`src/rtl/fetch_stage.sv`:
```
// Instruction-fetch stage: PC register, imem read request and IF/ID latch.
// Optional one-entry fetch buffer enabled with `define FETCH_BUF_EN.
module fetch_stage #(
  parameter int                WORD_W  = 32,
  parameter logic [WORD_W-1:0] PC_INIT = '0
) (
  input  logic              CLK,
  input  logic              RST,
  input  logic              ihit,
  input  logic [WORD_W-1:0] imemload,
  input  logic              pc_en,
  input  logic              ifid_en,
  input  logic              flush_ifid,
  input  logic              redirect,
  input  logic [WORD_W-1:0] redirect_pc,
  input  logic              halt,
  output logic              imemREN,
  output logic [WORD_W-1:0] imemaddr,
  output logic [WORD_W-1:0] ifid_instr,
  output logic [WORD_W-1:0] ifid_pc4,
  output logic              ifid_valid,
  output logic              fetch_halted
);

  typedef enum logic [1:0] {
    S_IDLE     = 2'd0,
    S_FETCH    = 2'd1,
    S_BUFFERED = 2'd2,
    S_HALTED   = 2'd3
  } state_t;

  typedef struct packed {
    logic [WORD_W-1:0] instr;
    logic [WORD_W-1:0] pc4;
    logic              valid;
  } ifid_t;

  localparam ifid_t BUBBLE = '{instr: '0, pc4: '0, valid: 1'b0};

  state_t            r_state, w_state_next;
  logic [WORD_W-1:0] r_pc, w_pc_next;
  ifid_t             r_ifid, w_ifid_next;
  logic              w_commit;
  logic              w_redir;
  logic [WORD_W-1:0] w_pc4;
  logic [WORD_W-1:0] w_redir_pc;

  assign w_commit   = (r_state == S_FETCH) && ihit && !redirect;
  assign w_redir    = redirect && pc_en;
  assign w_pc4      = r_pc + WORD_W'(4);
  assign w_redir_pc = redirect_pc & ~WORD_W'(3);

  assign imemaddr     = r_pc;
  assign imemREN      = (r_state == S_FETCH);
  assign fetch_halted = (r_state == S_HALTED);
  assign ifid_instr   = r_ifid.instr;
  assign ifid_pc4     = r_ifid.pc4;
  assign ifid_valid   = r_ifid.valid;

`ifdef FETCH_BUF_EN
  // valid field doubles as buf_full
  ifid_t r_buf, w_buf_next;

  always_comb begin
    w_state_next = r_state;
    w_pc_next    = r_pc;
    w_ifid_next  = r_ifid;
    w_buf_next   = r_buf;

    case (r_state)
      S_IDLE:     w_state_next = S_FETCH;
      S_FETCH:    if (w_commit && !ifid_en && !flush_ifid) w_state_next = S_BUFFERED;
      S_BUFFERED: if (w_redir || flush_ifid || ifid_en) w_state_next = S_FETCH;
      S_HALTED:   w_state_next = S_HALTED;
      default:    w_state_next = S_IDLE;
    endcase
    if (halt) w_state_next = S_HALTED;

    // pc_en gates only redirects; every commit advances the PC
    if (!halt && r_state != S_HALTED) begin
      if (w_redir)       w_pc_next = w_redir_pc;
      else if (w_commit) w_pc_next = w_pc4;
    end

    if (halt || flush_ifid) begin
      w_ifid_next = BUBBLE;
    end else if (ifid_en) begin
      if (r_state == S_BUFFERED && !w_redir)
        w_ifid_next = r_buf;
      else if (w_commit)
        w_ifid_next = '{instr: imemload, pc4: w_pc4, valid: 1'b1};
      else
        w_ifid_next = BUBBLE;
    end

    if (halt || flush_ifid || w_redir)
      w_buf_next = BUBBLE;
    else if (w_commit && !ifid_en)
      w_buf_next = '{instr: imemload, pc4: w_pc4, valid: 1'b1};
    else if (r_state == S_BUFFERED && ifid_en)
      w_buf_next = BUBBLE;
  end

  always_ff @(posedge CLK or posedge RST) begin
    if (RST) r_buf <= BUBBLE;
    else     r_buf <= w_buf_next;
  end
`else
  always_comb begin
    w_state_next = r_state;
    w_pc_next    = r_pc;
    w_ifid_next  = r_ifid;

    case (r_state)
      S_IDLE:   w_state_next = S_FETCH;
      S_FETCH:  w_state_next = S_FETCH;
      S_HALTED: w_state_next = S_HALTED;
      default:  w_state_next = S_IDLE;
    endcase
    if (halt) w_state_next = S_HALTED;

    // a commit with pc_en low is dropped and refetched from the same PC
    if (!halt && r_state != S_HALTED) begin
      if (w_redir)                w_pc_next = w_redir_pc;
      else if (w_commit && pc_en) w_pc_next = w_pc4;
    end

    if (halt || flush_ifid)
      w_ifid_next = BUBBLE;
    else if (ifid_en && w_commit)
      w_ifid_next = '{instr: imemload, pc4: w_pc4, valid: 1'b1};
    else if (ifid_en)
      w_ifid_next = BUBBLE;
  end
`endif

  always_ff @(posedge CLK or posedge RST) begin
    if (RST) begin
      r_state <= S_IDLE;
      r_pc    <= PC_INIT;
      r_ifid  <= BUBBLE;
    end else begin
      r_state <= w_state_next;
      r_pc    <= w_pc_next;
      r_ifid  <= w_ifid_next;
    end
  end

endmodule

```
`config.mk`:
```
export PLATFORM = asap7
export DESIGN_NAME = fetch_stage
export DESIGN_NICKNAME = d
export VERILOG_FILES = /design/src/rtl/fetch_stage.sv
export SDC_FILE = /design/constraint.sdc
export NUM_CORES = 1
export LEC_CHECK = 0
export BUFFER_PORTS_ARGS = -buffer_cell BUFx2_ASAP7_75t_R
export CAP_MARGIN = 20
export CORE_ASPECT_RATIO = 2
export CORE_MARGIN = 2
export CORE_UTILIZATION = 53
export CORNER = TC
export DETAILED_ROUTE_END_ITERATION = 16
export PLACE_DENSITY = 0.85
export RECOVER_POWER = 25
export SYNTH_ARGS = -nofsm -noshare
export SYNTH_HDL_FRONTEND = slang
export SYNTH_SLANG_ARGS = --single-unit
```
`constraint.sdc`:
```
# times in ps, capacitances in fF
create_clock -name CLK -period 400 [get_ports CLK]
set_clock_uncertainty 20 [all_clocks]
set_input_delay 80 -clock CLK [delete_from_list [all_inputs] [get_ports CLK]]
set_output_delay 80 -clock CLK [all_outputs]
set_load 1 [all_outputs]
```
Word level (Yosys, flattened, before mapping)
Cells that the tools add are included.
{"block": "totals", "ff_bits": 99, "input_bits": 72, "out_inout_bits": 99, "word_cells": 30}
{"block": "op_classes", "n_addsub": 1, "n_eq_ne": 3, "mux": 7, "reduce_logical": 14}
{"op": "two-way mux 65 bit", "n": 3}
{"op": "two-way mux 32 bit", "n": 2}
{"op": "adder 32 x 3 -> 32 bit (second input constant)", "n": 1}
{"op": "logical AND 1 bit", "n": 6}
{"op": "case mux 2 bit (2 select lines)", "n": 1}
{"op": "nonzero test 3 bit", "n": 1}
{"op": "equality test 2 x 1 -> 1 bit (second input constant)", "n": 1}
{"op": "equality test 2 bit (second input constant)", "n": 1}
{"op": "zero test 1 bit", "n": 2}
{"op": "zero test 2 bit", "n": 1}
{"op": "two-way mux 2 bit", "n": 1}
{"op": "!= test 2 bit (second input constant)", "n": 1}
{"op": "AND reduction 2 bit", "n": 1}
{"op": "nonzero test 2 bit", "n": 1}
{"op": "OR reduction 2 bit", "n": 1}
{"op": "logical OR 1 bit", "n": 1}

Depth between registers and ports, before layout
Gate-level depths: netlist of the first run.
{"block": "logic_depth", "word_depth": 6, "mapped_depth": 7}

Least setup slack after synthesis of the first run
Ideal clock, no wire load.
{"block": "synth_timing", "path_kind": "register to register", "startpoint": "register r_pc[3], in the netlist imemaddr[3]", "endpoint": "register r_pc[28], in the netlist imemaddr[28]", "setup_time_ps": 7.8, "arrival_time_ps": 316.0, "t_required_ps": 372.2, "slack_ps": 56.2, "path_stages_with_launch": 7, "n_path_buf": 1, "synth_period_minus_slack_ps": 343.8, "path_cell_list": "DFFASRHQNx1 OR5x2 OR3x2 OR4x1 BUFx6f OR5x1 AND4x2"}
{"block": "synth_via", "elab_chain_cells": 3}
{"item": "start: declaration", "line": "41", "source": "logic [WORD_W-1:0] r_pc, w_pc_next;"}
{"item": "start signal: assignment", "line": "144", "source": "r_pc <= w_pc_next;"}
{"item": "adder 32 x 3 -> 32 bit", "line": "50", "source": "assign w_pc4 = r_pc + WORD_W'(4);"}
{"item": "two-way mux 32 bit", "line": "125", "source": "else if (w_commit && pc_en) w_pc_next = w_pc4;"}
{"item": "two-way mux 32 bit", "line": "124", "source": "if (w_redir) w_pc_next = w_redir_pc;"}
Every way passes these cells. The select of a mux whose other input is x is not followed.
A chain may end at the register's enable or synchronous reset.

Worst setup path in the final report of the first run
{"block": "layout_timing", "startpoint": "register r_pc[10], in the netlist imemaddr[10]", "endpoint": "register r_pc[19], in the netlist imemaddr[19]"}
Same word-level chain as after synthesis.

==> results of run 1 <==
flip-flops by register name, summed over array words and instances, names as in the netlist:
signal	count
ifid_pc4	30
ifid_instr	32
imemaddr	30
r_state	2
ifid_valid	1
cell families (layout without fill, tap and decap cells):
logic type,after synthesis,count (layout)
simple gates,113,113
xor+xnor,6,6
buf+inv,155,312
compound gates,149,149
other cells,2,99
flops,95,95
layout make-up:
class                   count  area (um2)  area share (%)
well taps                 120        3.50            3.78
flip-flops and latches     95        36.0            38.9
tie cells                  99        4.33            4.67
multi-input cells         268        28.4            30.7
clock buffers              10        1.09            1.18
repair buffers            182        13.6            14.6
clock inverters             6       0.729           0.787
inverters                 114        4.99            5.38
through the flow:
stage	power, mW	instances
2_1_floorplan	0.212	617
5_1_grt	0.398	894
6_report	0.385	894
3_5_place_dp	0.233	878
3_3_place_gp	0.232	878
4_1_cts	0.386	894
layer usage:
metal	GRT usage, %	share of wire (%)	routed length (um)
M7	0	0	0
M5	4.84	7.4	153
M3	20.9	52	1080
M4	3.70	13	261
M6	0	0	0
M2	17.7	28	572
placed cells by master, fill, tap and decap left out, types with 3 or more instances in the layout:
| cell | synthesis | final |
|---|---|---|
| OR3x1 | 25 | 25 |
| OR2x2 | 11 | 11 |
| BUFx4 | 0 | 9 |
| AO32x1 | 80 | 80 |
| BUFx2 | 37 | 165 |
| OAI21x1 | 9 | 9 |
| OR5x1 | 9 | 9 |
| AND2x2 | 12 | 12 |
| AO22x1 | 12 | 12 |
| BUFx3 | 2 | 16 |
| OA211x2 | 3 | 3 |
| TIELOx1 | 1 | 4 |
| AO21x1 | 34 | 34 |
| INVx4 | 0 | 3 |
| XNOR2x2 | 3 | 3 |
| INVx1 | 114 | 114 |
| DFFASRHQNx1 | 95 | 95 |
| TIEHIx1 | 1 | 95 |
| OR4x1 | 7 | 7 |
| OAI22x1 | 9 | 9 |
| AND3x1 | 5 | 5 |
| NAND2x1 | 31 | 31 |
| NOR2x1 | 3 | 3 |
worst max-delay path by stage:
stage | from | endpoint | slack [ps] | cells after the start
after detailed placement | imemaddr[10] | ifid_pc4[19] | 44 | 5
final | imemaddr[10] | imemaddr[19] | 36 | 5
after floorplan | RST | ifid_instr[0] | 49 | 1
after global placement | imemaddr[4] | imemaddr[28] | 50 | 5
after global routing | imemaddr[10] | imemaddr[19] | 31 | 5
after CTS | imemaddr[10] | imemaddr[19] | 41 | 5
power breakdown:
part | internal (mW) | switching [mW] | leakage, nW | total (mW)
Combinational | 0.0248 | 0.0375 | 51.6 | 0.0623
Sequential | 0.161 | 0.00467 | 13.6 | 0.166
Clock | 0.0566 | 0.100 | 1.92 | 0.157
==> results.md, run 1 <==
* Via count at 6259
* Maximum clock frequency at 2750 MHz
* Max Transition Viols Final at 44
* Area share of fa/ha/maj cells after synthesis at 0%
* R2R cell count at 5
* Vias per inst at 7.00
* Hold Vio Cnt, Final at 0
* Total global routing track utilization at 9.70%
* Post-CTS Resized at 0
* Layout cell share with drive strength beyond 1 at 30.2%
* R2r startpoint: imemaddr[10]
* Leak pwr at 67.1 nW
* Root Driver: BUFx4
* Clock Pin Slew Worst Setup and Hold Paths at 30 ps
* Synth area leader: DFFASRHQNx1
* Crit-path max cell delay at 86 ps
* RSZ-0062 raised after global routing: no
* Seq/Total Area, Yosys at 49.5%
* Iteration-0 DRC Markers at 129
* Post-CTS Hold Buffers at 0
* WP data arrival at 393 ps
* Post-synthesis compound-gate area fraction at 23.2%
* Core ar. at 133 um2
* CP Capture Type: flop
* Hold slack at 7.24 ps
* Synth top area share at 49.5%
* First-pass GRT wire length at 3150 um
* Critical path's slowest cell: DFFASRHQNx1
* Simple-Gate Fraction of Synth Area at 14.6%
* Status: finished with violations
* CTS Buffer Depth at 2
* Number of buffers created by CTS at 9
* WP buf/inv at 0
* CP cell instances: OR5x1, OR3x1, OR5x1, OAI22x1, AO22x1
* Most numerous cell in the Yosys netlist: INVx1
* I/O pin cnt at 171
* Initial Utilization at 54.7%
* Worst-path fanout max at 10
* DRC at 0
* Worst EP required at 429 ps
* Crit-path leading delay family: simple AND/OR/NAND/NOR gates
* Worst path most repeated cell: OR5x1
* Design Area, Final at 92.7 um2
* XOR/XNOR share of the synthesized area at 1.36%
* WL/cell at 2.32 um
* Violated checks: slew limit
* Post-DP Area at 91.0 um2
* Syn Inst Count at 520
* Peak VDD IR at 1890 uV
* CTS tree: done
* Die ar. at 253 um2
* HP Class: input pin to flop
* YS warnings at 1
* Post-synthesis register bit count at 95
* Final ANT Viol Nets at 0
* Flop-to-flop setup slack at 36 ps
* Nets at 841
* Post-CTS setup buffers at 0
* Fin crit share at 90.9%
* Vias in the first global route at 5919
* Routability congestion estimate at 0.568
* Worst skew pair latency at 67 ps
* Setup ws final at 36.4 ps
* Clk sinks at 95
* DP Wirelength at 1590 um
* Hold wc startpoint: imemload[23]
* Die X at 12.3 um
* Post-synthesis cell area at 72.7 um2
* Fin util at 69.7%
* Worst slack, placed at 43.6 ps
* H-Tree Depth at 3
* Critical path class: flop to flop
* Hold Crit Depth at 2
* Top post-synthesis cells by count: 114 x INVx1, 95 x DFFASRHQNx1, 80 x AO32x1
* Cell variety after synth at 34
* Synth Area per Inst at 0.140 um2
* Max Cap Viol at 0
* R2r endpoint: imemaddr[19]
* PortBufs at 164
* Fin crit period at 364 ps
* Pwr Density at 4150 nW/um2
* Critical path startpoint category: flop
* Final setup viols at 0
* Diode count at 0
* Row count at 60
* Synth area leaders: DFFASRHQNx1 50%, AO32x1 13%, INVx1 6.9%
* Largest net degree at the start of global routing at 54
* # fillers at 696
* GRT Residual Overflow at 0
* Hold Path End: ifid_instr[23]
* Total wire length at 2070 um
* Fin Setup TNS at 0 ps
* Die height at 20.6 um
* Layout area overhead at 27.5%
* Asr flop ratio synth at 100%
* Top_reg_cell synth: DFFASRHQNx1
* Slew margin rel. at -15.4%
* Main combinational cell family by area after synthesis: compound AO/OA/AOI/OAI gates
* Worst-Margin Slew at 369 ps
* DR pass1 iterations at 4
No activity file was read; power rests on OpenSTA's default activity.
==> inputs of run 2 (changes only) <==
--- a/config.mk
+++ b/config.mk
@@ -13,7 +13,7 @@
 export CORNER = TC
 export DETAILED_ROUTE_END_ITERATION = 16
 export PLACE_DENSITY = 0.85
-export RECOVER_POWER = 25
+export RECOVER_POWER = 50
 export SYNTH_ARGS = -nofsm -noshare
 export SYNTH_HDL_FRONTEND = slang
 export SYNTH_SLANG_ARGS = --single-unit
==> run 2 against run 1 <==
Against the previous run:
- the run still ends with slew limit unresolved
- register-to-register slack about the same
- combinational power about the same
- count of clock-buffer cells in the layout unchanged
- critical path depth unchanged
- via count up 0.69%
- first-iteration DRC count up 9.3%
- clock power about the same
- non-clock buffer count unchanged
- sequential power about the same
- total power up 0.14%
- sequential share of layout area about the same
- setup slack worse by 0.27 ps
- largest cell class unchanged
- highest routed layer unchanged
==> results.md, run 2 (synthesis results as in run 1) <==
* Status: finished with violations
* Violated checks: slew limit
* M4 WL post-DR at 264 um (+1.1%)
* DR pass1 iterations at 4 (unchanged)
* H-Tree Depth at 3 (unchanged)
* Most frequent cells in the layout: 167 x BUFx2, 114 x INVx1, 95 x DFFASRHQNx1, 95 x TIEHIx1, 80 x AO32x1
* Max reg flops at 32 (unchanged)
* Row count at 60 (unchanged)
* Post-CTS setup buffers at 0 (unchanged)
* RSZ-0062 raised after global routing: no
* FF+latch area at 36.0 um2 (unchanged)
* Die X at 12.3 um (unchanged)
* Commonest non-fill, non-tap cell in the layout: BUFx2
* WP data arrival at 393 ps (about the same)
* Layout area overhead at 27.4% (about the same)
* Root Driver: BUFx4
* Clock Pin Slew Worst Setup and Hold Paths at 30 ps (about the same)
* Area occupied by multi-input gates at 28.4 um2 (unchanged)
* Vias in the first global route at 5919 (unchanged)
* Flop-to-flop setup slack at 36 ps (about the same)
* Fin crit share at 91.0% (about the same)
* Slew margin rel. at -15.2% (+0.22 points)
* Final setup viols at 0 (unchanged)
* Hold slack at 7.29 ps (+0.0493 ps)
* Maximum clock frequency at 2750 MHz (about the same)
* Post-CTS Hold Buffers at 0 (unchanged)
* GRT Residual Overflow at 0 (unchanged)
* Largest net degree at the start of global routing at 54 (unchanged)
* Worst-path fanout max at 10 (unchanged)
* Die height at 20.6 um (unchanged)
* Nets at 841 (unchanged)
* Worst skew pair latency at 67 ps (about the same)
* Layout cell share with drive strength beyond 1 at 30.2% (unchanged)
* Post-CTS Resized at 0 (unchanged)
* Die ar. at 253 um2 (unchanged)
* DRC at 0 (unchanged)
* Max Transition Viols Final at 44 (unchanged)
* Worst EP required at 429 ps (about the same)
* Max Cap Viol at 0 (unchanged)
* Final ANT Viol Nets at 0 (unchanged)
* Final Power at 0.385 mW (+0.14%)
* Critical path startpoint category: flop
* CTS Buffer Depth at 2 (unchanged)
* Design Area, Final at 92.6 um2 (about the same)
* Pwr Density at 4160 nW/um2 (+0.17%)
* Clk sinks at 95 (unchanged)
* Fin crit period at 364 ps (+0.272 ps)
* PortBufs at 164 (unchanged)
* M3 WL at 1080 um (unchanged)
* Hold Vio Cnt, Final at 0 (unchanged)
* Routability congestion estimate at 0.568 (unchanged)
* Total wire length at 2070 um (+0.19%)
* First-pass GRT wire length at 3150 um (unchanged)
* CTS tree: done
* Via count at 6302 (+0.69%)
* M2 Wirelength at 571 um (-0.17%)
* # fillers at 698 (+0.29%)
* Vias per inst at 7.05 (+0.69%)
* Post-DP Area at 91.0 um2 (unchanged)
* Diode count at 0 (unchanged)
* I/O pin cnt at 171 (unchanged)
* Iteration-0 DRC Markers at 141 (+9.3%)
* CP Capture Type: flop
* Fin Setup TNS at 0 ps (unchanged)
* WL/cell at 2.32 um (+0.19%)
* Peak VDD IR at 1900 uV (+0.58%)
* Initial Utilization at 54.7% (unchanged)
* DP Wirelength at 1590 um (unchanged)
* Total global routing track utilization at 9.70% (unchanged)
* Worst-Margin Slew at 369 ps (-0.710 ps)
* Number of buffers created by CTS at 9 (unchanged)
* HP Class: input pin to flop
* Leak pwr at 67.0 nW (-0.20%)
* Critical path class: flop to flop
* Core ar. at 133 um2 (unchanged)
[run 2: cell types whose count changed in the layout (fill, tap and decap cells not counted)]
cell,previous run,this run
BUFx3,16,14
BUFx2,165,167
[run 2: power by group]
part | total, mW | internal, mW | switching (mW)
sequential | 0.166 | 0.161 | 0.00467
combinational | 0.0623 | 0.0248 | 0.0375
clock | 0.157 | 0.0566 | 0.101
total | 0.385 | 0.242 | 0.143
[run 2: worst paths after layout]
path	from	endpoint	depth (start not counted)
max reg2reg	imemaddr[10]	imemaddr[19]	5
max	imemaddr[10]	imemaddr[19]	5
min	imemload[23]	ifid_instr[23]	2
max in group asynchronous	RST	ifid_pc4[24]	3
min in group asynchronous	RST	ifid_instr[15]	2
min reg2reg	ifid_pc4[26]	ifid_pc4[26]	2
[run 2: layer usage]
metal  part of all wire [%]  GRT usage (%)
M2                       28           17.7
M3                       52           20.9
M4                       13           3.70
M5                      7.5           4.84
M6                        0              0
M7                        0              0
[run 2: stage by stage]
stage	utilization, %	cells	setup slack (ps)
after floorplan	-	617	48.8
after global placement	68.4	878	49.6
after detailed placement	68.4	878	43.6
after CTS	69.8	894	40.6
after global routing	69.7	894	31.3
final	69.7	894	36.1
[run 2: layout make-up]
cell class,instances,area share [%]
clock buffer,10,1.18
clock inverter,6,0.787
inverter,114,5.38
multi-input combinational,268,30.7
sequential,95,38.9
tap,120,3.78
tie,99,4.67
timing repair buffer,182,14.6
[run 2: worst max-delay path, stage by stage (launching register included)]
cell	delay (ps)
DFFASRHQNx1	86
OR5x1	58
OR3x1	60
OR5x1	70
OAI22x1	21
AO22x1	27
==> inputs of run 3 (changes only) <==
--- a/config.mk
+++ b/config.mk
@@ -11,9 +11,11 @@
 export CORE_MARGIN = 2
 export CORE_UTILIZATION = 53
 export CORNER = TC
+export CTS_CLUSTER_DIAMETER = 40
 export DETAILED_ROUTE_END_ITERATION = 16
 export PLACE_DENSITY = 0.85
 export RECOVER_POWER = 50
+export REMOVE_ABC_BUFFERS = 1
 export SYNTH_ARGS = -nofsm -noshare
 export SYNTH_HDL_FRONTEND = slang
 export SYNTH_SLANG_ARGS = --single-unit
==> run 3 against run 2 <==
Against the previous run:
- the run still ends with slew limit unresolved
- first-iteration DRC count grew 27%
- via count down 0.76%
- count of clock-buffer cells in the layout is the same
- final cell count fell by 0.11%
- sequential share of layout area fell by 0.055 points
- final area up 0.14%
- setup slack worse by 5.8 ps
- global-route usage down 0.31 points
- routed wire length down 2.1%
- critical path type unchanged
- largest cell class unchanged
- largest power group unchanged
==> results.md, run 3 (synthesis results as in run 1) <==
* Critical path startpoint category: flop
* CP Capture Type: flop
* Fin util at 69.8% (+0.099 points)
* Final ANT Viol Nets at 0 (unchanged)
* Via count at 6254 (-0.76%)
* Hold Vio Cnt, Final at 0 (unchanged)
* Total global routing track utilization at 9.39% (-0.31 points)
* Pwr Density at 4240 nW/um2 (+2.0%)
* PortBufs at 164 (unchanged)
* Fin crit period at 370 ps (+5.83 ps)
* Commonest non-fill, non-tap cell in the layout: BUFx2
* Post-CTS Hold Buffers at 0 (unchanged)
* CTS tree: done
* Worst skew pair latency at 67 ps (about the same)
* DP Wirelength at 1540 um (-3.5%)
* Critical path class: flop to flop
* Vias per inst at 7.00 (-0.65%)
* Total wire length at 2030 um (-2.1%)
* Maximum clock frequency at 2700 MHz (-1.6%)
* Clock Pin Slew Worst Setup and Hold Paths at 33 ps (+2 ps)
* HP Class: input pin to flop
* Post-DP Area at 90.9 um2 (about the same)
* Non-filler cells, final at 893 (-0.11%)
* Nets at 840 (-0.12%)
* Iteration-0 DRC Markers at 179 (+27%)
* Worst EP required at 444 ps (+15 ps)
* Row count at 60 (unchanged)
* Layout area overhead at 27.6%
* Peak VDD IR at 1910 uV (+0.40%)
* Post-CTS Resized at 0 (unchanged)
* GRT Residual Overflow at 0 (unchanged)
* I/O pin cnt at 171 (unchanged)
* Layout cell share with drive strength beyond 1 at 30.1% (-0.090 points)
* Cell total after placement at 877 (-0.11%)
* Design Area, Final at 92.8 um2 (+0.14%)
* DR pass1 iterations at 4 (unchanged)
* Core ar. at 133 um2 (unchanged)
* Worst-path fanout max at 8 (-2)
* Leak pwr at 67.4 nW (+0.63%)
* H-Tree Depth at 3 (unchanged)
* Fin crit share at 92.4% (+1.5 points)
* Hold slack at 5.14 ps (-2.15 ps)
* Diode count at 0 (unchanged)
* Worst slack, placed at 35.2 ps (-8.37 ps)
* Die X at 12.3 um (unchanged)
* Max Cap Viol at 0 (unchanged)
* Root Driver: BUFx4
* Die height at 20.6 um (unchanged)
* Post-CTS setup buffers at 0 (unchanged)
* Most frequent cells in the layout: 165 x BUFx2, 114 x INVx1, 95 x DFFASRHQNx1, 95 x TIEHIx1, 80 x AO32x1
* Initial Utilization at 54.7% (unchanged)
* Slew margin rel. at -9.26% (+6.0 points)
* Routability congestion estimate at 0.590 (+3.9%)
* Max reg flops at 32 (unchanged)
* Worst-Margin Slew at 350 ps (-19.1 ps)
* Setup ws final at 30.3 ps (-5.83 ps)
* Status: finished with violations
* Fin Setup TNS at 0 ps (unchanged)
* Die ar. at 253 um2 (unchanged)
* Violated checks: slew limit
* DRC at 0 (unchanged)
* Vias in the first global route at 5881 (-0.64%)
* Largest net degree at the start of global routing at 66 (+22%)
* Clk sinks at 95 (unchanged)
* WL/cell at 2.27 um (-2.0%)
* Final Power at 0.393 mW (+2.1%)
* Final setup viols at 0 (unchanged)
* Number of buffers created by CTS at 9 (unchanged)
* Max Transition Viols Final at 41 (-6.8%)
* First-pass GRT wire length at 3080 um (-2.2%)
* WP data arrival at 413 ps (+20 ps)
* CTS Buffer Depth at 2 (unchanged)
* RSZ-0062 raised after global routing: no
## run 3: changes by cell type in the layout (fill, tap and decap cells not counted)
| cell | before | now |
|---|---|---|
| INVx6 | 0 | 3 |
| BUFx2 | 167 | 165 |
| INVx4 | 3 | 1 |
| BUFx10 | 0 | 1 |
| BUFx6f | 1 | 2 |
| BUFx8 | 1 | 0 |
| INVx3 | 2 | 1 |
## run 3: where the power goes
| group | internal (mW) | switching, mW | total (mW) | leakage [nW] |
|---|---|---|---|---|
| Combinational | 0.0250 | 0.0377 | 0.0628 | 51.6 |
| Sequential | 0.161 | 0.00436 | 0.165 | 13.6 |
| Clock | 0.0608 | 0.105 | 0.165 | 2.16 |
| Total | 0.247 | 0.147 | 0.393 | 67.4 |
## run 3: layout make-up
class                   count  area (um2)
inverters                 114        4.99
repair buffers            181        13.5
clock buffers              10        1.12
multi-input cells         268        28.4
tie cells                  99        4.33
fillers                   700        40.2
well taps                 120        3.50
flip-flops and latches     95        36.0
clock inverters             6       0.831
## run 3: worst paths after layout
| path | end | slack [ps] | cells past startpoint | start |
|---|---|---|---|---|
| worst max-delay path | imemaddr[28] | 30 | 5 | imemaddr[4] |
| worst min-delay path | ifid_instr[16] | 5 | 2 | imemload[16] |
| worst max register to register | imemaddr[28] | 30 | 5 | imemaddr[4] |
| worst min register to register | ifid_pc4[10] | 47 | 2 | ifid_pc4[10] |
| max in group asynchronous | ifid_pc4[15] | 55 | 3 | RST |
| min in group asynchronous | ifid_instr[3] | 82 | 2 | RST |
## run 3: critical path, stage by stage (launching register included)
cell and delay, ps:
DFFASRHQNx1 81, OR5x2 74, OR3x2 51, OR4x1 66, OR5x1 53, AND4x2 20
## run 3: layer usage
metal  global-route usage, %  wire [um]  up-vias
M7                         0          0        -
M6                         0          0        0
M5                      3.63        120        0
M4                      3.98        267      113
M3                      20.7       1080      570
M2                      17.2        566     3348
M1                         -          -     2223
